File: src/rtl/spi_reg_ctrl_pkg.sv
// +------------------------------------------------------------------+
// | spi_reg_ctrl_pkg : states, frame fields and constants of the      |
// |                    SPI register controller. Rev 1.0               |
// +------------------------------------------------------------------+
`default_nettype none

package spi_reg_ctrl_pkg;

  typedef enum logic [2:0] {
    ST_IDLE   = 3'd0,
    ST_ACTIVE = 3'd1,
    ST_SETTLE = 3'd2,
    ST_DECODE = 3'd3,
    ST_EXEC   = 3'd4,
    ST_RESP   = 3'd5
  } state_e;

  localparam int RW_BIT   = 15;
  localparam int ADDR_MSB = 14;
  localparam int ADDR_LSB = 8;
  localparam int DATA_MSB = 7;
  localparam int DATA_LSB = 0;

  localparam logic [6:0] CLR_ERR_ADDR  = 7'h7F;
  localparam int         SETTLE_CYCLES = 2;

endpackage

`default_nettype wire

File: src/rtl/spi_busy_sync.sv
// +------------------------------------------------------------------+
// | spi_busy_sync : 2-FF synchronizer for the SPI busy level with     |
// |                 rise/fall pulses in the clk domain. Rev 1.0       |
// +------------------------------------------------------------------+
`default_nettype none

module spi_busy_sync (
  input  logic clk,
  input  logic reset_n,
  input  logic async_in,
  output logic sync_out,
  output logic rise,
  output logic fall
);

  logic meta_q, meta_d;
  logic sync_q, sync_d;
  logic prev_q, prev_d;

  always_comb begin
    meta_d = async_in;
    sync_d = meta_q;
    prev_d = sync_q;
  end

  always_ff @(posedge clk or negedge reset_n) begin
    if (!reset_n) begin
      meta_q <= 1'b0;
      sync_q <= 1'b0;
      prev_q <= 1'b0;
    end else begin
      meta_q <= meta_d;
      sync_q <= sync_d;
      prev_q <= prev_d;
    end
  end

  assign sync_out = sync_q;
  assign rise     = sync_q & ~prev_q;
  assign fall     = ~sync_q & prev_q;

endmodule

`default_nettype wire

File: src/rtl/spi_reg_ctrl.sv
// +------------------------------------------------------------------+
// | spi_reg_ctrl : sequences SPI slave frames and owns the PWM config |
// |   register bank. Optional watchdog: SPI_REG_CTRL_WDT_EN. Rev 1.0  |
// +------------------------------------------------------------------+
`default_nettype none

module spi_reg_ctrl
  import spi_reg_ctrl_pkg::*;
#(
  parameter int NREG       = 8,
  parameter int WDT_CYCLES = 50_000_000
) (
  input  logic              clk,
  input  logic              reset_n,
  input  logic              spi_busy,
  input  logic [15:0]       spi_rx,
  output logic              spi_rx_enable,
  output logic [15:0]       spi_tx,
  output logic [NREG*8-1:0] regs,
  output logic              frame_done,
  output logic              err,
  output logic              wdt_trip
);

  logic busy_s, busy_rise, unused_fall;

  spi_busy_sync u_busy_sync (
    .clk      (clk),
    .reset_n  (reset_n),
    .async_in (spi_busy),
    .sync_out (busy_s),
    .rise     (busy_rise),
    .fall     (unused_fall)
  );

  state_e            state_q, state_d;
  logic [1:0]        settle_q, settle_d;
  logic [15:0]       rx_q, rx_d;
  logic [15:0]       tx_q, tx_d;
  logic [7:0]        rb_q, rb_d;
  logic [NREG*8-1:0] regs_q, regs_d;
  logic [6:0]        cnt_q, cnt_d;
  logic              err_q, err_d;
  logic              done_q, done_d;
  logic              ovr_q, ovr_d;
  logic              rx_en_q, rx_en_d;
  logic              wr_hit;

  logic [6:0] addr_w;
  logic [7:0] data_w;
  logic       rw_w;
  logic       in_range_w;

  assign addr_w     = rx_q[ADDR_MSB:ADDR_LSB];
  assign data_w     = rx_q[DATA_MSB:DATA_LSB];
  assign rw_w       = rx_q[RW_BIT];
  assign in_range_w = (32'(addr_w) < NREG);

`ifdef SPI_REG_CTRL_WDT_EN
  localparam int WDT_W = (WDT_CYCLES > 2) ? $clog2(WDT_CYCLES) : 1;
  logic [WDT_W-1:0] wdt_q, wdt_d;
  logic             wdt_trip_q, wdt_trip_d;
`else
  logic unused_wdt;
  assign unused_wdt = (WDT_CYCLES == 0);
`endif

  always_comb begin
    state_d  = state_q;
    settle_d = settle_q;
    rx_d     = rx_q;
    tx_d     = tx_q;
    rb_d     = rb_q;
    regs_d   = regs_q;
    cnt_d    = cnt_q;
    err_d    = err_q;
    ovr_d    = ovr_q;
    done_d   = 1'b0;
    wr_hit   = 1'b0;

    case (state_q)
      ST_IDLE:   if (busy_s) state_d = ST_ACTIVE;
      ST_ACTIVE: if (!busy_s) begin
        state_d  = ST_SETTLE;
        settle_d = 2'd0;
      end
      ST_SETTLE: begin
        if (settle_q == 2'(SETTLE_CYCLES - 1)) state_d = ST_DECODE;
        else settle_d = settle_q + 2'd1;
      end
      ST_DECODE: begin
        rx_d    = spi_rx;
        state_d = ST_EXEC;
      end
      ST_EXEC: begin
        if (in_range_w) begin
          if (rw_w) begin
            regs_d[{addr_w, 3'b000} +: 8] = data_w;
            rb_d   = data_w;
            wr_hit = 1'b1;
          end else begin
            rb_d = regs_q[{addr_w, 3'b000} +: 8];
          end
        end else if (rw_w && addr_w == CLR_ERR_ADDR && data_w == 8'h00) begin
          err_d = 1'b0;
          rb_d  = 8'h00;
        end else begin
          err_d = 1'b1;
          rb_d  = 8'h00;
        end
        // An overrun seen earlier in this frame outranks an error-clear command
        if (ovr_q) err_d = 1'b1;
        cnt_d   = cnt_q + 7'd1;
        state_d = ST_RESP;
      end
      ST_RESP: begin
        tx_d    = {err_q, cnt_q, rb_q};
        done_d  = 1'b1;
        state_d = (busy_s || ovr_q) ? ST_ACTIVE : ST_IDLE;
        ovr_d   = 1'b0;
      end
      default: state_d = ST_IDLE;
    endcase

    if (busy_rise && (state_q inside {ST_SETTLE, ST_DECODE, ST_EXEC, ST_RESP})) begin
      err_d = 1'b1;
      if (state_q != ST_RESP) ovr_d = 1'b1;
    end

`ifdef SPI_REG_CTRL_WDT_EN
    wdt_trip_d = 1'b0;
    if (wr_hit) begin
      wdt_d = '0;
    end else if (wdt_q == WDT_W'(WDT_CYCLES - 1)) begin
      wdt_d      = '0;
      regs_d     = '0;
      err_d      = 1'b1;
      wdt_trip_d = 1'b1;
    end else begin
      wdt_d = wdt_q + 1'b1;
    end
`endif

    rx_en_d = (state_d inside {ST_IDLE, ST_ACTIVE, ST_SETTLE});
  end

  always_ff @(posedge clk or negedge reset_n) begin
    if (!reset_n) begin
      state_q  <= ST_IDLE;
      settle_q <= 2'd0;
      rx_q     <= 16'h0000;
      tx_q     <= 16'h0000;
      rb_q     <= 8'h00;
      regs_q   <= '0;
      cnt_q    <= 7'd0;
      err_q    <= 1'b0;
      ovr_q    <= 1'b0;
      done_q   <= 1'b0;
      rx_en_q  <= 1'b1;
    end else begin
      state_q  <= state_d;
      settle_q <= settle_d;
      rx_q     <= rx_d;
      tx_q     <= tx_d;
      rb_q     <= rb_d;
      regs_q   <= regs_d;
      cnt_q    <= cnt_d;
      err_q    <= err_d;
      ovr_q    <= ovr_d;
      done_q   <= done_d;
      rx_en_q  <= rx_en_d;
    end
  end

`ifdef SPI_REG_CTRL_WDT_EN
  always_ff @(posedge clk or negedge reset_n) begin
    if (!reset_n) begin
      wdt_q      <= '0;
      wdt_trip_q <= 1'b0;
    end else begin
      wdt_q      <= wdt_d;
      wdt_trip_q <= wdt_trip_d;
    end
  end
  assign wdt_trip = wdt_trip_q;
`else
  assign wdt_trip = 1'b0;
`endif

  assign spi_rx_enable = rx_en_q;
  assign spi_tx        = tx_q;
  assign regs          = regs_q;
  assign frame_done    = done_q;
  assign err           = err_q;

endmodule

`default_nettype wire

File: config.mk
export PLATFORM = asap7
export DESIGN_NAME = spi_reg_ctrl
export DESIGN_NICKNAME = d
export VERILOG_FILES = /design/src/rtl/spi_reg_ctrl_pkg.sv /design/src/rtl/spi_busy_sync.sv /design/src/rtl/spi_reg_ctrl.sv
export SDC_FILE = /design/constraint.sdc
export NUM_CORES = 1
export LEC_CHECK = 0
export ABC_CLOCK_PERIOD_IN_PS = 330
export BUFFER_PORTS_ARGS = -buffer_cell BUFx2_ASAP7_75t_R
export CAP_MARGIN = 25
export CORE_MARGIN = 0.5
export CORE_UTILIZATION = 56
export CORNER = BC
export DETAILED_ROUTE_END_ITERATION = 8
export PLACE_DENSITY = 0.77
export SETUP_SLACK_MARGIN = 50.0
export SKIP_CTS_REPAIR_TIMING = 1
export SLEW_MARGIN = 30
export SYNTH_ARGS = -nofsm -noshare
export SYNTH_HDL_FRONTEND = slang
export SYNTH_SLANG_ARGS = --single-unit
File: constraint.sdc
# times in ps, capacitances in fF
create_clock -name clk -period 330 [get_ports clk]
set_clock_uncertainty 10 [all_clocks]
set_input_delay 33 -clock clk [delete_from_list [all_inputs] [get_ports clk]]
set_output_delay 33 -clock clk [all_outputs]
set_load 10 [all_outputs]
File: asap7_excerpts/config.mk
# Excerpt of asap7/config.mk
# The design's config.mk overrides what is set with ?=.
export DONT_USE_CELLS          = *x1p*_ASAP7* *xp*_ASAP7*
export DONT_USE_CELLS          += SDF* ICG*
export MIN_ROUTING_LAYER       ?= M2
export MIN_CLK_ROUTING_LAYER   ?= M4
export MAX_ROUTING_LAYER       ?= M7
File: asap7_excerpts/tech.lef
# Excerpt of asap7/lef/asap7_tech_1x_201209.lef
LAYER M1
  TYPE ROUTING ;
  DIRECTION VERTICAL ;
  PITCH 0.036 ;
  WIDTH 0.018 ;
END M1
LAYER M2
  TYPE ROUTING ;
  DIRECTION HORIZONTAL ;
  WIDTH 0.018 ;
  PITCH 0.045 0.036 ;
END M2
LAYER M3
  TYPE ROUTING ;
  DIRECTION VERTICAL ;
  PITCH 0.036 ;
  WIDTH 0.018 ;
END M3
LAYER M4
  TYPE ROUTING ;
  DIRECTION HORIZONTAL ;
  PITCH 0.048 ;
  WIDTH 0.024 ;
END M4
LAYER M5
  TYPE ROUTING ;
  DIRECTION VERTICAL ;
  PITCH 0.048 ;
  WIDTH 0.024 ;
END M5
LAYER M6
  TYPE ROUTING ;
  DIRECTION HORIZONTAL ;
  PITCH 0.064 ;
  WIDTH 0.032 ;
END M6
LAYER M7
  TYPE ROUTING ;
  DIRECTION VERTICAL ;
  PITCH 0.064 ;
  WIDTH 0.032 ;
  TYPE ROUTING ;
  DIRECTION VERTICAL ;
END M7
# Excerpt of asap7/lef/asap7sc7p5t_28_R_1x_220121a.lef
SITE asap7sc7p5t
  CLASS CORE ;
  SIZE 0.054 BY 0.270 ;
END asap7sc7p5t
File: asap7_excerpts/setRC.tcl
# Excerpt of asap7/setRC.tcl
# Resistance in kohm and capacitance in fF, per um of wire. Final timing uses extracted values instead.
set_layer_rc -layer M2 -resistance 4.62311E-02 -capacitance 1.84542E-01
set_layer_rc -layer M3 -resistance 3.63251E-02 -capacitance 1.53955E-01
set_layer_rc -layer M4 -resistance 2.03083E-02 -capacitance 1.89434E-01
set_layer_rc -layer M5 -resistance 1.93005E-02 -capacitance 1.71593E-01
set_layer_rc -layer M6 -resistance 1.18619E-02 -capacitance 1.76146E-01
set_layer_rc -layer M7 -resistance 1.25311E-02 -capacitance 1.47030E-01
set_wire_rc -signal -resistance 3.23151E-02 -capacitance 1.73323E-01
set_wire_rc -clock -resistance 5.13971E-02 -capacitance 1.44549E-01
File: asap7_excerpts/cells.lib
/* An excerpt, not the whole library; the values are those that the flow read. It holds, for a
   selection of cell families, the type with the most total area after synthesis (run 1). Some cells
   of the worst setup path after layout (run 1) are included. Some of that path's arcs have their
   delay table, with only the index points near the path's slews and loads. Further tables are
   examples, with their first few index points only. All files have the units and conditions of the
   first. Other cells, attributes and tables are omitted. */
/* asap7/lib/NLDM/asap7sc7p5t_AO_RVT_FF_nldm_211120.lib.gz */
library (asap7sc7p5t_AO_RVT_FF_nldm_211120) {
  delay_model : table_lookup;
  capacitive_load_unit (1,ff);
  leakage_power_unit : "1pW";
  time_unit : "1ps";
  voltage_unit : "1V";
  nom_temperature : 0;
  nom_voltage : 0.77;
  operating_conditions (PVT_0P77V_0C) {
    process : 1;
    temperature : 0;
    voltage : 0.77;
  }
  lu_table_template (delay_template_7x7_x1) {
    variable_1 : input_net_transition;
    variable_2 : total_output_net_capacitance;
  }
  cell (AOI21x1_ASAP7_75t_R) {
    area : 0.11664;
    leakage_power () {
      value : 80.7926;
    }
    pin (Y) {
      direction : output;
      function : "(!A1 * !B) + (!A2 * !B)";
      timing () {
        related_pin : "A2";
        timing_sense : negative_unate;
        timing_type : combinational;
        cell_rise (delay_template_7x7_x1) {
          index_1 ("40, 80");
          index_2 ("0.36, 0.72, 1.44");
          values ( \
            "11.7534, 13.1869, 15.8286", \
            "15.2158, 17.0023, 20.3459" \
          );
        }
      }
    }
    pin (A1) {
      direction : input;
      capacitance : 1.23979;
    }
    pin (A2) {
      direction : input;
      capacitance : 1.08977;
    }
    pin (B) {
      direction : input;
      capacitance : 1.24162;
    }
  }
}
/* asap7/lib/NLDM/asap7sc7p5t_INVBUF_RVT_FF_nldm_220122.lib.gz */
library (asap7sc7p5t_INVBUF_RVT_FF_nldm_211120) {
  lu_table_template (delay_template_7x7_x1) {
    variable_1 : input_net_transition;
    variable_2 : total_output_net_capacitance;
  }
  cell (BUFx3_ASAP7_75t_R) {
    area : 0.08748;
    pin (Y) {
      direction : output;
      function : "A";
      timing () {
        related_pin : "A";
        timing_sense : positive_unate;
        timing_type : combinational;
        cell_rise (delay_template_7x7_x1) {
          index_1 ("20, 40, 80");
          index_2 ("23.04, 46.08, 92.16");
          values ( \
            "35.9459, 56.3511, 97.0527", \
            "39.6587, 60.0748, 100.767", \
            "44.549, 64.9698, 105.804" \
          );
        }
      }
    }
    pin (A) {
      direction : input;
      capacitance : 0.693513;
    }
  }
}
/* asap7/lib/NLDM/asap7sc7p5t_OA_RVT_FF_nldm_211120.lib.gz */
library (asap7sc7p5t_OA_RVT_FF_nldm_211120) {
  power_lut_template (power_template_7x7_x1) {
    variable_1 : input_transition_time;
    variable_2 : total_output_net_capacitance;
  }
  cell (OA21x2_ASAP7_75t_R) {
    area : 0.10206;
    leakage_power () {
      value : 118.393;
    }
    pin (Y) {
      direction : output;
      function : "(A1 * B) + (A2 * B)";
      internal_power () {
        related_pin : "B";
        when : "(!A1 * A2)";
        rise_power (power_template_7x7_x1) {
          index_1 ("5, 10, 20");
          index_2 ("1.44, 2.88");
          values ( \
            "0.2211, 0.231332", \
            "0.215092, 0.224645", \
            "0.210249, 0.217085" \
          );
        }
      }
    }
    pin (A1) {
      direction : input;
      capacitance : 0.618357;
    }
    pin (A2) {
      direction : input;
      capacitance : 0.64849;
    }
    pin (B) {
      direction : input;
      capacitance : 0.636321;
    }
  }
}
/* asap7/lib/NLDM/asap7sc7p5t_SIMPLE_RVT_FF_nldm_211120.lib.gz */
library (asap7sc7p5t_SIMPLE_RVT_FF_nldm_250407) {
  lu_table_template (delay_template_7x7) {
    variable_1 : input_net_transition;
    variable_2 : total_output_net_capacitance;
  }
  cell (NAND2x1_ASAP7_75t_R) {
    area : 0.08748;
    cell_leakage_power : 73.0228;
    leakage_power () {
      value : 73.0228;
    }
    pin (Y) {
      direction : output;
      function : "(!A) + (!B)";
    }
    pin (A) {
      direction : input;
      capacitance : 1.07898;
    }
    pin (B) {
      direction : input;
      capacitance : 1.08055;
    }
  }
  cell (NOR2x1_ASAP7_75t_R) {
    area : 0.08748;
    pin (Y) {
      direction : output;
      function : "(!A * !B)";
      timing () {
        related_pin : "B";
        timing_sense : negative_unate;
        timing_type : combinational;
        cell_fall (delay_template_7x7) {
          index_1 ("80, 160, 320");
          index_2 ("2.88, 5.76, 11.52");
          values ( \
            "25.8586, 37.1815, 54.4579", \
            "33.5791, 48.4299, 71.3225", \
            "43.8414, 63.4648, 93.5587" \
          );
        }
      }
    }
    pin (A) {
      direction : input;
      capacitance : 1.08944;
    }
    pin (B) {
      direction : input;
      capacitance : 1.10419;
    }
  }
  cell (OR5x1_ASAP7_75t_R) {
    area : 0.11664;
    pin (Y) {
      direction : output;
      function : "(A) + (B) + (C) + (D) + (E)";
      timing () {
        related_pin : "D";
        timing_sense : positive_unate;
        timing_type : combinational;
        cell_rise (delay_template_7x7) {
          index_1 ("40, 80, 160");
          index_2 ("11.52, 23.04, 46.08");
          values ( \
            "52.7158, 82.9813, 143.355", \
            "58.476, 88.7649, 149.167", \
            "65.9001, 96.2072, 156.67" \
          );
        }
      }
    }
    pin (A) {
      direction : input;
      capacitance : 0.56734;
    }
    pin (B) {
      direction : input;
      capacitance : 0.522478;
    }
    pin (C) {
      direction : input;
      capacitance : 0.520474;
    }
    pin (D) {
      direction : input;
      capacitance : 0.52088;
    }
    pin (E) {
      direction : input;
      capacitance : 0.561649;
    }
  }
}
/* asap7/lib/NLDM/asap7sc7p5t_SEQ_RVT_FF_nldm_220123.lib */
library (asap7sc7p5t_SEQ_RVT_FF_nldm_220123) {
  lu_table_template (delay_template_7x7) {
    variable_1 : input_net_transition;
    variable_2 : total_output_net_capacitance;
  }
  power_lut_template (passive_power_template_7x1) {
    variable_1 : input_transition_time;
  }
  cell (DFFASRHQNx1_ASAP7_75t_R) {
    area : 0.37908;
    leakage_power () {
      value : 190.671;
    }
    pin (QN) {
      direction : output;
      function : "IQN";
      timing () {
        related_pin : "CLK";
        timing_sense : non_unate;
        timing_type : rising_edge;
        cell_rise (delay_template_7x7) {
          index_1 ("5, 10");
          index_2 ("2.88, 5.76, 11.52");
          values ( \
            "46.3054, 55.9834, 72.4464", \
            "47.8334, 57.5094, 74.0094" \
          );
        }
      }
    }
    pin (CLK) {
      direction : input;
      capacitance : 0.503152;
      internal_power () {
        when : "(!D * !RESETN * !SETN * !QN)";
        rise_power (passive_power_template_7x1) {
          index_1 ("5, 10");
          values ( \
            "0.3345, 0.32966" \
          );
        }
      }
    }
    pin (D) {
      direction : input;
      capacitance : 0.623429;
    }
    pin (RESETN) {
      direction : input;
      capacitance : 0.802909;
    }
    pin (SETN) {
      direction : input;
      capacitance : 1.16446;
    }
    ff (IQN,IQNN) {
      clear : "!SETN";
      clocked_on : "CLK";
      next_state : "!D";
      preset : "!RESETN";
    }
  }
}
Word-level counts from Yosys, hierarchy flattened
Index checks and enable logic that the tools add are counted.
Storage, ports and cells
  ROM bits: 0
  logic and storage cells: 70
  bits in latches: 0
  memories kept: 0
  output and inout bits: 84
  flip-flop bits (word level): 123
  memory bits (writable): 0
Cells by class
  shift operators: 3
  multiplexer cells: 20
  magnitude comparators: 1
  multiply operators: 0
  $add $sub $neg: 3
  div/mod/pow operators: 0
  eq/ne operators: 13
  bitwise operators: 2
  reductions and logical operators: 14
Operator list (count)
  64-bit bitwise mux: 1
  8-bit by 12-bit variable shift with 64-bit output (first input constant): 1
  64-bit by 11-bit variable part select with 8-bit output: 1
  8-bit by 12-bit variable part select with 64-bit output: 1
  3-bit one-hot mux with 6 select lines: 1
  8-bit 2-to-1 mux: 2
  10-bit negator with 12-bit output: 1
  1-bit 2-to-1 mux: 10
  3-bit by 2-bit == test with 1-bit output (second input constant): 3
  3-bit 2-to-1 mux: 3
  8-bit logical NOT: 1
  7-bit by 1-bit adder with 7-bit output (second input constant): 1
  7-bit == test (second input constant): 1
  7-bit by 4-bit less-than comparator with 1-bit output (second input constant): 1
  3-bit by 1-bit == test with 1-bit output (second input constant): 2
  3-bit == test (second input constant): 2
  3-bit logical NOT: 2
  3-bit AND reduction: 2
  2-bit 2-to-1 mux: 2
  2-bit inequality test (second input constant): 2
  2-bit one-hot mux with 2 select lines: 1
  2-bit nonzero test: 2
  4-bit nonzero test: 1
  1-bit logical AND: 3
  9 further kinds: 9

Depth between registers and ports, before layout
Gate-level depths: netlist (run 1).
  word-level depth: 8
  mapped depth: 7

By module
A second synthesis (run 1) with hierarchy kept.
Unflattened totals
  cell total of the unflattened synthesis: 636
  area total of the unflattened synthesis: 92.481 µm²
Modules (own cells, without submodules)
  spi_reg_ctrl: area an instance 90.935 µm², sequential area each 45.490 µm², cells each 628, instances 1
  spi_busy_sync: area an instance 1.545 µm², sequential area each 1.137 µm², cells each 8, instances 1

Worst setup path before layout (run 1)
Ideal clock, no wire load.
  kind: register to register
  start point: reg rx_q[10]
  end point: reg regs_q[22] (netlist: regs[22])
  data arrival time: 176.4 ps
  required time: 304.8 ps
  path buffers: 2
  library setup time: 15.2 ps
  stages on the path, launching flop included: 7
  slack: 128.3 ps
  cells stage by stage: DFFASRHQNx1 -> AND4x1 -> XNOR2x2 -> BUFx2 -> OR2x2 -> BUFx2 -> AOI21x1
On the way
  cells in the longest elaborated chain, start to end: 3
  elaborated cells between the ends (all ways): 6
Ends and longest elaborated chain
  start: declaration: RTL line spi_reg_ctrl.sv:38  | logic [15:0] rx_q, rx_d;
  start signal: assignment: RTL line spi_reg_ctrl.sv:163  | rx_q <= rx_d;
  10-bit negator with 12-bit output: RTL line spi_reg_ctrl.sv:98  | regs_d[{addr_w, 3'b000} +: 8] = data_w;
  8-bit by 12-bit variable part select with 64-bit output or 8-bit by 12-bit variable shift with 64-bit output (tied branches): RTL line spi_reg_ctrl.sv:98
  64-bit bitwise mux: RTL line spi_reg_ctrl.sv:98
  end signal: assignment: RTL line spi_reg_ctrl.sv:166  | regs_q <= regs_d;
  end: declaration: RTL line spi_reg_ctrl.sv:41  | logic [NREG*8-1:0] regs_q, regs_d;
Parallel ways exist; a longest one is shown, timed or not.
A chain may end at the register's enable or synchronous reset.

Final worst setup path (run 1)
  start point: reg rx_q[9]
  end point: reg regs_q[56] (netlist: regs[56])
The elaborated chain is that of the path after synthesis.

Use of the excerpt's cells after synthesis (run 1)
Cells by type
  DFFASRHQNx1: count 123, area of all instances 46.627 µm²
  OA21x2: count 70, area of all instances 7.144 µm²
  AOI21x1: count 57, area of all instances 6.648 µm²
  NAND2x1: count 55, area of all instances 4.811 µm²
  NOR2x1: count 16, area of all instances 1.400 µm²
  BUFx3: count 11, area of all instances 0.962 µm²
  OR5x1: count 5, area of all instances 0.583 µm²
  other types (27): count 300, area of all instances 25.719 µm²
  all cells: count 637, area of all instances 93.895 µm²

Slew, load and delay along the final worst setup path (run 1)
Extracted parasitics: loads include the wires, and delays are computed at the effective capacitance, not at the whole load.
Start of the path
  kind: register to register
  clock arrival at the launching flip-flop: 59.9 ps
Arcs
  DFFASRHQNx1: pins CLK -> QN, edges rise -> rise, wire delay to the input 0.0 ps, input slew 9.4 ps, output load 3.50 fF, arc delay 49.6 ps, output arrival 109.5 ps
  BUFx3: pins A -> Y, edges rise -> rise, wire delay to the input 0.2 ps, input slew 31.6 ps, output load 28.61 fF, arc delay 38.5 ps, output arrival 148.2 ps
  OR5x1: pins D -> Y, edges rise -> rise, wire delay to the input 3.5 ps, input slew 67.3 ps, output load 16.59 fF, arc delay 66.3 ps, output arrival 217.9 ps
  NOR2x1: pins B -> Y, edges rise -> fall, wire delay to the input 8.1 ps, input slew 111.3 ps, output load 9.75 fF, arc delay 54.5 ps, output arrival 280.5 ps
  AOI21x1: pins A2 -> Y, edges fall -> rise, wire delay to the input 1.5 ps, input slew 75.8 ps, output load 0.86 fF, arc delay 17.2 ps, output arrival 299.2 ps
End of the path
  data arrival time: 299.3 ps
  required time: 365.0 ps
  slack: 65.8 ps

==> results of run 1 <==
[cell usage in the layout (no fill, tap or decap), types with 11 or more instances in the layout]
| cell | instances |
|---|---|
| AND2x2_ASAP7_75t_R | 11 |
| AO21x1_ASAP7_75t_R | 29 |
| AOI21x1_ASAP7_75t_R | 57 |
| BUFx10_ASAP7_75t_R | 16 |
| BUFx2_ASAP7_75t_R | 156 |
| DFFASRHQNx1_ASAP7_75t_R | 123 |
| INVx1_ASAP7_75t_R | 96 |
| NAND2x1_ASAP7_75t_R | 55 |
| NOR2x1_ASAP7_75t_R | 16 |
| OA211x2_ASAP7_75t_R | 39 |
| OA21x2_ASAP7_75t_R | 70 |
| OR3x1_ASAP7_75t_R | 21 |
| TIEHIx1_ASAP7_75t_R | 123 |
[critical path: cells and delay by family, from the launching register on]
kind,cells,cell delay (ps)
AOI/OAI and AO/OA,1,17
and+or+nand+nor,2,121
buffers and inverters,1,38
DFF,1,50
[worst min path at each step]
stage	start	endpoint	slack [ps]	cells past startpoint
after global placement	u_busy_sync.meta_q	u_busy_sync.sync_out	21	1
after floorplan	reset_n	spi_rx_enable	-3	0
after detailed placement	u_busy_sync.meta_q	u_busy_sync.sync_out	21	1
after CTS	spi_busy	u_busy_sync.meta_q	-39	1
after global routing	spi_rx[13]	rx_q[13]	-0.02	4
final	spi_rx[13]	rx_q[13]	2	4
[final cells by class]
type	instances	area, um^2
multi-input cells	368	39.0
tie cells	124	5.42
inverters	98	4.33
clock buffers	29	5.03
repair buffers	162	12.3
fillers	848	48.3
well taps	94	2.74
flip-flops and latches	123	46.6
[state kept, by name, summed over array words and instances, names as in the netlist]
register and cells:
state_q 3, regs 64, rb_q 8, u_busy_sync.meta_q 1, ovr_q 1, frame_done 1, u_busy_sync.sync_out 1, settle_q 2
spi_rx_enable 1, u_busy_sync.prev_q 1, spi_tx 16, cnt_q 7, rx_q 16, err 1
[through the flow]
| step | instance area, um^2 | utilization, % | hold WS (ps) | cells |
|---|---|---|---|---|
| after floorplan | 99.2 | - | -2.79 | 759 |
| after global placement | 106 | 65.0 | 21.1 | 918 |
| after detailed placement | 107 | 65.2 | 21.2 | 919 |
| after CTS | 112 | 68.3 | -39.3 | 948 |
| after global routing | 115 | 70.5 | -0.0171 | 998 |
| final | 115 | 70.5 | 1.94 | 998 |
[where the power goes]
part | internal, uW | switching, uW
sequential | 594 | 152
combinational | 416 | 688
clock | 410 | 209
total | 1420 | 1050
[per-layer routing]
layer / vias to the layer above / GRT usage, % / share of wire, %
M7: - / 0 / 0
M1: 2507 / - / -
M5: 0 / 4.00 / 3.3
M4: 93 / 3.60 / 13
M6: 0 / 0 / 0
M2: 3911 / 31.1 / 33
M3: 621 / 25.5 / 51
[cell families after synthesis]
logic type | synth area share, %
other | 0.0932
AOI/OAI and AO/OA | 26.5
DFF | 49.7
xor gates and xnor gates | 1.37
and+or+nand+nor | 13.7
buffers and inverters | 8.73
==> flow_summary.json, run 1 <==
{
  "critPathSlowestCell": "OR5x1_ASAP7_75t_R",
  "fin_ws_ps": 65.8,
  "maxSlewViolCount": 0,
  "route.detailed.vias_per_inst": 7.15,
  "detailedRoute.firstPassIterationCount": 4,
  "number_of_failing_hold_endpoints_at_the_final_stage": 0,
  "power.density_mw_per_mm2": 21400,
  "netlist_area_um2": 93.9,
  "drive_above_1_share_pct": 37.8,
  "cts.sinks": 123,
  "reg2reg_setup_slack_ps": 66,
  "critical_path.startpoint": "rx_q[9]",
  "timing.critical_path.fanout_max": 31,
  "setup.worst_path.end_class": "flip-flop",
  "routed-via-count": 7132,
  "run_status": "finished clean",
  "library_cell_with_the_highest_instance_count_after_synthesis": "DFFASRHQNx1_ASAP7_75t_R",
  "clkLatencyLatePin_ps": 61,
  "groute.usage.overall_pct": 13.0,
  "crit_type": "reg -> reg",
  "clock_tree.buffer_depth": 2,
  "routed_wirelength_mm": 2.08,
  "drt.antenna.violating_nets": 0,
  "crit_path_end": "regs[56]",
  "remaining_drcs": 0,
  "worstMarginPinSlew_ps": 147,
  "timing.final.crit_period_ps": 264,
  "detail_route.wirelength.m2_um": 693,
  "via_count_of_the_first_global_routing_pass": 5998,
  "gp_congestion": 0.601,
  "synth_largest_area_cell": "DFFASRHQNx1_ASAP7_75t_R",
  "ys.warnings.count": 1,
  "synthFlopType": "DFFASRHQNx1_ASAP7_75t_R",
  "first_drt_iteration_drcs": 155,
  "cts.reportedPaths.clkPinSlew_ps": 10,
  "core_area_um2": 164,
  "congestion_overflow_gr": 0,
  "num_antenna_cells": 0,
  "critical_path_cell_by_cell": "BUFx3, OR5x1, NOR2x1, AOI21x1",
  "fin_total_pwr_uw": 2470,
  "layout-area-overhead-vs-synth_pct": 23.0,
  "finalSetupViolations": 0,
  "htree_levels": 4,
  "worstPathArrival_ps": 299,
  "initial_core_util_pct": 57.3,
  "rsz0062_at_grt": "false",
  "die_area_um2": 195,
  "worst_slew_margin_rel_pct": 54.1,
  "cp_slowest_stage_delay_ps": 66,
  "achievable-frequency_mhz": 3780,
  "post-route-period-util_pct": 80.1,
  "hold_path.class": "in -> reg",
  "rr_endpoint": "regs[56]",
  "ys_seq_area_share_pct": 49.7,
  "finalSetupTns_ps": 0,
  "chipWidth_um": 13.9,
  "dp_worst_setup_slack_ps": 74.9,
  "timing.rr.start": "rx_q[9]",
  "reg2regPathDepth": 4,
  "synth_top_cells_by_count": "123 x DFFASRHQNx1_ASAP7_75t_R, 96 x INVx1_ASAP7_75t_R, 70 x OA21x2_ASAP7_75t_R, 57 x AOI21x1_ASAP7_75t_R, 55 x NAND2x1_ASAP7_75t_R",
  "synthDominantCellAreaShare_pct": 49.7,
  "cts_buffers": 17,
  "async_flop_share_pct": 100,
  "wl_m4_um": 260,
  "maxCapViolCount": 0,
  "fin_nets": 913,
  "critical_path_required_ps": 365,
  "die_extent_in_y_um": 13.9,
  "portBuffers": 101,
  "ys_seq_elements": 123,
  "dpl.hpwl_mm": 1.51,
  "tritoncts": "done",
  "cts_root_buf": "BUFx4_ASAP7_75t_R",
  "critPathLaunchType": "flip-flop",
  "wl_per_cell_um": 2.08,
  "post_synth_inst_count": 637,
  "m3_length_mm": 1.06,
  "synthTopCellsByArea": "DFFASRHQNx1_ASAP7_75t_R 50%, OA21x2_ASAP7_75t_R 7.6%, AOI21x1_ASAP7_75t_R 7.1%, NAND2x1_ASAP7_75t_R 5.1%, OA211x2_ASAP7_75t_R 4.8%",
  "global_route_wire_length_before_repair_mm": 3.15,
  "ioPinCount": 103,
  "rows": 47,
  "netlist-cell-type-count": 34,
  "cellLeakagePower_uw": 0.0584,
  "largest_net_degree_at_the_start_of_global_routing": 38,
  "syn_avg_cell_area_um2": 0.147,
  "ir_drop_v": 0.00586
}
Note: power is estimated with default switching activity, not from simulation.
==> run 2: changes to the inputs <==
ABC_CLOCK_PERIOD_IN_PS = 230   (was 330)
CORE_UTILIZATION = 53   (was 56)
PLACE_DENSITY = 0.76   (was 0.77)
clock period = 230 ps   (was 330 ps; I/O delays follow)
==> flow_summary.json, run 2 (synthesized netlist as in run 1, its figures left out) <==
{
  "drive_above_1_share_pct": 48.2,
  "congestion_overflow_gr": 0,
  "first_drt_iteration_drcs": 176,
  "clkLatencyLatePin_ps": 62,
  "largest_net_degree_at_the_start_of_global_routing": 48,
  "hold_path.class": "in -> async",
  "finalSetupTns_ps": 0,
  "cts_buffers": 17,
  "top_library_cells_by_usage_in_the_layout_fill_and_taps_aside": "123 x DFFASRHQNx1_ASAP7_75t_R, 123 x TIEHIx1_ASAP7_75t_R, 117 x BUFx2_ASAP7_75t_R",
  "grt_util_m4_pct": 3.14,
  "worstMarginPinSlew_ps": 164,
  "detailedRoute.firstPassIterationCount": 4,
  "number_of_failing_hold_endpoints_at_the_final_stage": 0,
  "largest_register_ff_count": 64,
  "maxSlewViolCount": 0,
  "tritoncts": "done",
  "layout-area-overhead-vs-synth_pct": 38.7,
  "chipWidth_um": 14.3,
  "grt_most_used_layer": "M2",
  "routed-via-count": 7653,
  "wl_per_cell_um": 2.12,
  "power.density_mw_per_mm2": 30200,
  "post-route-period-util_pct": 88.2,
  "drt.antenna.violating_nets": 0,
  "ioPinCount": 103,
  "critical_path_required_ps": 266,
  "remaining_drcs": 0,
  "rsz0062_at_grt": "true",
  "cellLeakagePower_uw": 0.0788,
  "grt_util_m3_pct": 24.1,
  "cts.reportedPaths.clkPinSlew_ps": 11,
  "global_route_wire_length_before_repair_mm": 3.14,
  "maxCapViolCount": 0,
  "fin_area_um2": 130,
  "detailed_place.area_um2": 108,
  "reg2regPathDepth": 5,
  "finalSetupViolations": 0,
  "num_antenna_cells": 0,
  "achievable-frequency_mhz": 4930,
  "worstPathArrival_ps": 239,
  "rows": 49,
  "cts_root_buf": "BUFx4_ASAP7_75t_R",
  "die_extent_in_y_um": 14.3,
  "timing.critical_path.fanout_max": 27,
  "initial_core_util_pct": 53.6,
  "route.detailed.vias_per_inst": 6.96,
  "portBuffers": 101,
  "dpl.hpwl_mm": 1.54,
  "clock_tree.buffer_depth": 2,
  "critPathLaunchType": "flip-flop",
  "htree_levels": 4,
  "core_area_um2": 175,
  "cts.sinks": 123,
  "gp_congestion": 0.624,
  "setup.worst_path.end_class": "flip-flop",
  "fin_total_pwr_uw": 3930,
  "worst_slew_margin_rel_pct": 48.6,
  "groute.usage.overall_pct": 12.1,
  "timing.final.crit_period_ps": 203,
  "ir_drop_v": 0.00979,
  "run_status": "finished clean",
  "fin_nets": 1007,
  "crit_type": "reg -> reg",
  "die_area_um2": 205,
  "gr-usage-m2_pct": 28.3,
  "via_count_of_the_first_global_routing_pass": 6118,
  "routed_wirelength_mm": 2.33
}
[run 2: cell types whose count changed in the layout (fill, tap and decap cells not counted), moves of 8 or more]
cell                 delta
OR2x6_ASAP7_75t_R       +8
BUFx6f_ASAP7_75t_R     +23
INVx1_ASAP7_75t_R      -14
INVx2_ASAP7_75t_R      +12
BUFx4f_ASAP7_75t_R     +17
BUFx2_ASAP7_75t_R      -39
NAND2x1_ASAP7_75t_R    -17
NAND2x2_ASAP7_75t_R    +17
OR2x2_ASAP7_75t_R       -8
BUFx3_ASAP7_75t_R      +84
[run 2: worst max-delay path, cell delays in order (launching register included)]
cell and delay, ps:
DFFASRHQNx1_ASAP7_75t_R 59, AND2x4_ASAP7_75t_R 22, OR5x1_ASAP7_75t_R 32, BUFx10_ASAP7_75t_R 22, OA21x2_ASAP7_75t_R 24, AOI21x1_ASAP7_75t_R 9
[run 2: final timing paths]
path                                    start                    to  slack [ps]
max in group asynchronous             reset_n              regs[16]         134
min                                   reset_n               rx_q[4]           1
max                                   rx_q[8]              regs[46]          27
min reg2reg                u_busy_sync.meta_q  u_busy_sync.sync_out          24
min in group clk                   spi_rx[14]              rx_q[14]           3
max reg2reg                           rx_q[8]              regs[46]          27
[run 2: stage by stage]
step                setup slack [ps]  utilization (%)  std cells  hold WS (ps)
finish                          27.2             74.4       1099          1.34
global route                    23.3             74.4       1099         0.361
CTS                             17.6             65.0        967         -50.4
detailed placement              19.2             62.0        935          14.1
global placement                23.4             62.0        935          14.1
floorplan                       38.5                -        759         -12.8
[run 2: power breakdown]
group | internal (uW) | leakage (uW) | switching [uW]
logic | 824 | 0.0609 | 1150
clock network | 605 | 0.00487 | 322
registers | 852 | 0.0130 | 182
[run 2: final cells by class]
type                       count  area (um^2)
fill                         794         44.8
timing repair buffer         253         23.3
tie                          124         5.42
inverter                      98         4.61
sequential                   123         46.6
multi-input combinational    371         42.1
clock inverter                 4        0.292
clock buffer                  28         5.06
tap                           98         2.86
[run 2: routing by layer]
metal	routed length [um]	up-vias
M6	2	0
M2	767	4252
M5	64	2
M4	257	89
M1	-	2701
M7	0	-
M3	1240	609
==> run 3: changes to the inputs <==
PLACE_DENSITY = 0.81   (was 0.76)
==> flow_summary.json, run 3 (synthesized netlist as in run 1, its figures left out) <==
{
  "wl_per_cell_um": 2.23,
  "reg2regPathDepth": 5,
  "core_area_um2": 175,
  "ir_drop_v": 0.00971,
  "largest_register_ff_count": 64,
  "worstMarginPinSlew_ps": 151,
  "clockPowerShare_pct": 22.1,
  "critical_path_cell_by_cell": "BUFx6f, AND4x1, XNOR2x2, OR2x6, AOI21x1",
  "finalSetupViolations": 0,
  "p_sw_share_pct": 43.1,
  "post-route-period-util_pct": 91.6,
  "top_library_cells_by_usage_in_the_layout_fill_and_taps_aside": "123 x DFFASRHQNx1_ASAP7_75t_R, 123 x TIEHIx1_ASAP7_75t_R, 115 x BUFx2_ASAP7_75t_R",
  "cp_slowest_stage_delay_ps": 49,
  "cts_root_buf": "BUFx4_ASAP7_75t_R",
  "crit_type": "reg -> reg",
  "first_drt_iteration_drcs": 238,
  "hold_path.class": "in -> reg",
  "number_of_failing_hold_endpoints_at_the_final_stage": 0,
  "critPathLaunchType": "flip-flop",
  "congestion_overflow_gr": 0,
  "remaining_drcs": 0,
  "worst_slew_margin_rel_pct": 52.7,
  "run_status": "finished clean",
  "maxCapViolCount": 0,
  "switching_power_uw": 1700,
  "cp_num_buf_inv": 1,
  "fin_total_pwr_uw": 3940,
  "chipWidth_um": 14.3,
  "hold_start": "spi_rx[8]",
  "wl_m4_um": 356,
  "global_route_wire_length_before_repair_mm": 3.33,
  "p_seq_share_pct": 26.7,
  "routed-via-count": 7881,
  "clkLatencyLatePin_ps": 63,
  "cpLargestDelayFamily": "simple AND/OR/NAND/NOR gates",
  "groute.usage.overall_pct": 13.0,
  "timing.rr.start": "rx_q[9]",
  "worstPathArrival_ps": 247,
  "critical_path_required_ps": 266,
  "rows": 49,
  "reg2reg_setup_slack_ps": 19,
  "hold_crit_depth": 6,
  "detailedRoute.firstPassIterationCount": 4,
  "cellLeakagePower_uw": 0.0825,
  "drive_above_1_share_pct": 50.4,
  "timing.final.crit_period_ps": 211,
  "ioPinCount": 103,
  "tritoncts": "done",
  "gp_congestion": 0.600,
  "largest_net_degree_at_the_start_of_global_routing": 49,
  "worst_hold_path.endpoint": "rx_q[8]",
  "clock_tree.buffer_depth": 2,
  "route.detailed.vias_per_inst": 6.99,
  "drt.antenna.violating_nets": 0,
  "die_extent_in_y_um": 14.3,
  "num_antenna_cells": 0,
  "timing.critical_path.fanout_max": 10,
  "fin_area_um2": 133,
  "layout-area-overhead-vs-synth_pct": 41.6,
  "p_int_uw": 2240,
  "finalSetupTns_ps": 0,
  "maxSlewViolCount": 0,
  "cts_buffers": 17,
  "initial_core_util_pct": 53.6,
  "die_area_um2": 205,
  "setup.worst_path.end_class": "flip-flop",
  "rr_endpoint": "regs[18]",
  "critPathSlowestCell": "DFFASRHQNx1_ASAP7_75t_R",
  "fin_nets": 1035,
  "rsz0062_at_grt": "true",
  "detailed_place.area_um2": 109,
  "routed_wirelength_mm": 2.51,
  "detail_route.wirelength.m2_um": 759,
  "cts.reportedPaths.clkPinSlew_ps": 11,
  "via_count_of_the_first_global_routing_pass": 6241,
  "power.density_mw_per_mm2": 29700,
  "achievable-frequency_mhz": 4740,
  "portBuffers": 101,
  "htree_levels": 4,
  "m3_length_mm": 1.33,
  "cts.sinks": 123,
  "dpl.hpwl_mm": 1.58,
  "comb_power_share_pct": 51.3
}
run 3: changes by cell type in the layout (fill, tap and decap cells not counted), moves of 3 or more:
cell | before | now
INVx1_ASAP7_75t_R | 82 | 75
BUFx4f_ASAP7_75t_R | 17 | 20
AND2x2_ASAP7_75t_R | 11 | 6
INVx4_ASAP7_75t_R | 0 | 4
BUFx3_ASAP7_75t_R | 93 | 113
INVx2_ASAP7_75t_R | 13 | 20
BUFx6f_ASAP7_75t_R | 25 | 34
AND2x4_ASAP7_75t_R | 1 | 6
run 3: worst register-to-register path: stages, from the launching register on:
cell                     delay (ps)
DFFASRHQNx1_ASAP7_75t_R          49
BUFx6f_ASAP7_75t_R               21
AND4x1_ASAP7_75t_R               32
XNOR2x2_ASAP7_75t_R              42
OR2x6_ASAP7_75t_R                29
AOI21x1_ASAP7_75t_R              13
run 3: worst max path at each step:
| stage | from | to | slack [ps] | depth (start not counted) |
|---|---|---|---|---|
| detailed placement | rx_q[9] | regs[15] | 18 | 5 |
| global route | rx_q[9] | regs[18] | 18 | 5 |
| floorplan | rx_q[8] | regs[54] | 39 | 7 |
| global placement | rx_q[9] | regs[15] | 21 | 6 |
| finish | rx_q[9] | regs[18] | 19 | 5 |
| CTS | rx_q[9] | regs[19] | 16 | 5 |
run 3: power groups by stage:
stage	clock, uW	sequential (uW)	combinational [uW]
2_1_floorplan	0	1010	1430
3_3_place_gp	0	1060	1550
3_5_place_dp	0	1060	1570
4_1_cts	870	1050	1570
5_1_grt	899	1060	2070
6_report	870	1050	2020
run 3: per-stage QoR:
| step | setup slack (ps) | std cells | hold slack, ps | utilization (%) |
|---|---|---|---|---|
| after floorplan | 38.5 | 759 | -12.8 | - |
| after global placement | 21.2 | 935 | 14.1 | 62.0 |
| after detailed placement | 18.5 | 935 | 14.2 | 62.0 |
| after CTS | 16.5 | 967 | -50.8 | 64.8 |
| after global routing | 17.6 | 1127 | 7.90 | 75.9 |
| final | 19.2 | 1127 | 10.2 | 75.9 |
run 3: area by class of cell:
class | instances | area [um^2]
Timing Repair Buffer | 282 | 26.0
Multi-Input combinational cell | 370 | 42.4
Tap cell | 98 | 2.86
Tie cell | 124 | 5.42
Clock buffer | 23 | 4.17
Sequential cell | 123 | 46.6
Clock inverter | 9 | 0.758
Fill cell | 715 | 42.1
Inverter | 98 | 4.68
run 3: routing by layer:
layer | up-vias | share of wire, % | global-route usage [%]
M7 | - | 0 | 0
M2 | 4252 | 30 | 30.8
M5 | 0 | 2.5 | 3.19
M6 | 0 | 0 | 0
M4 | 89 | 14 | 3.96
M3 | 783 | 53 | 26.1
M1 | 2757 | - | -
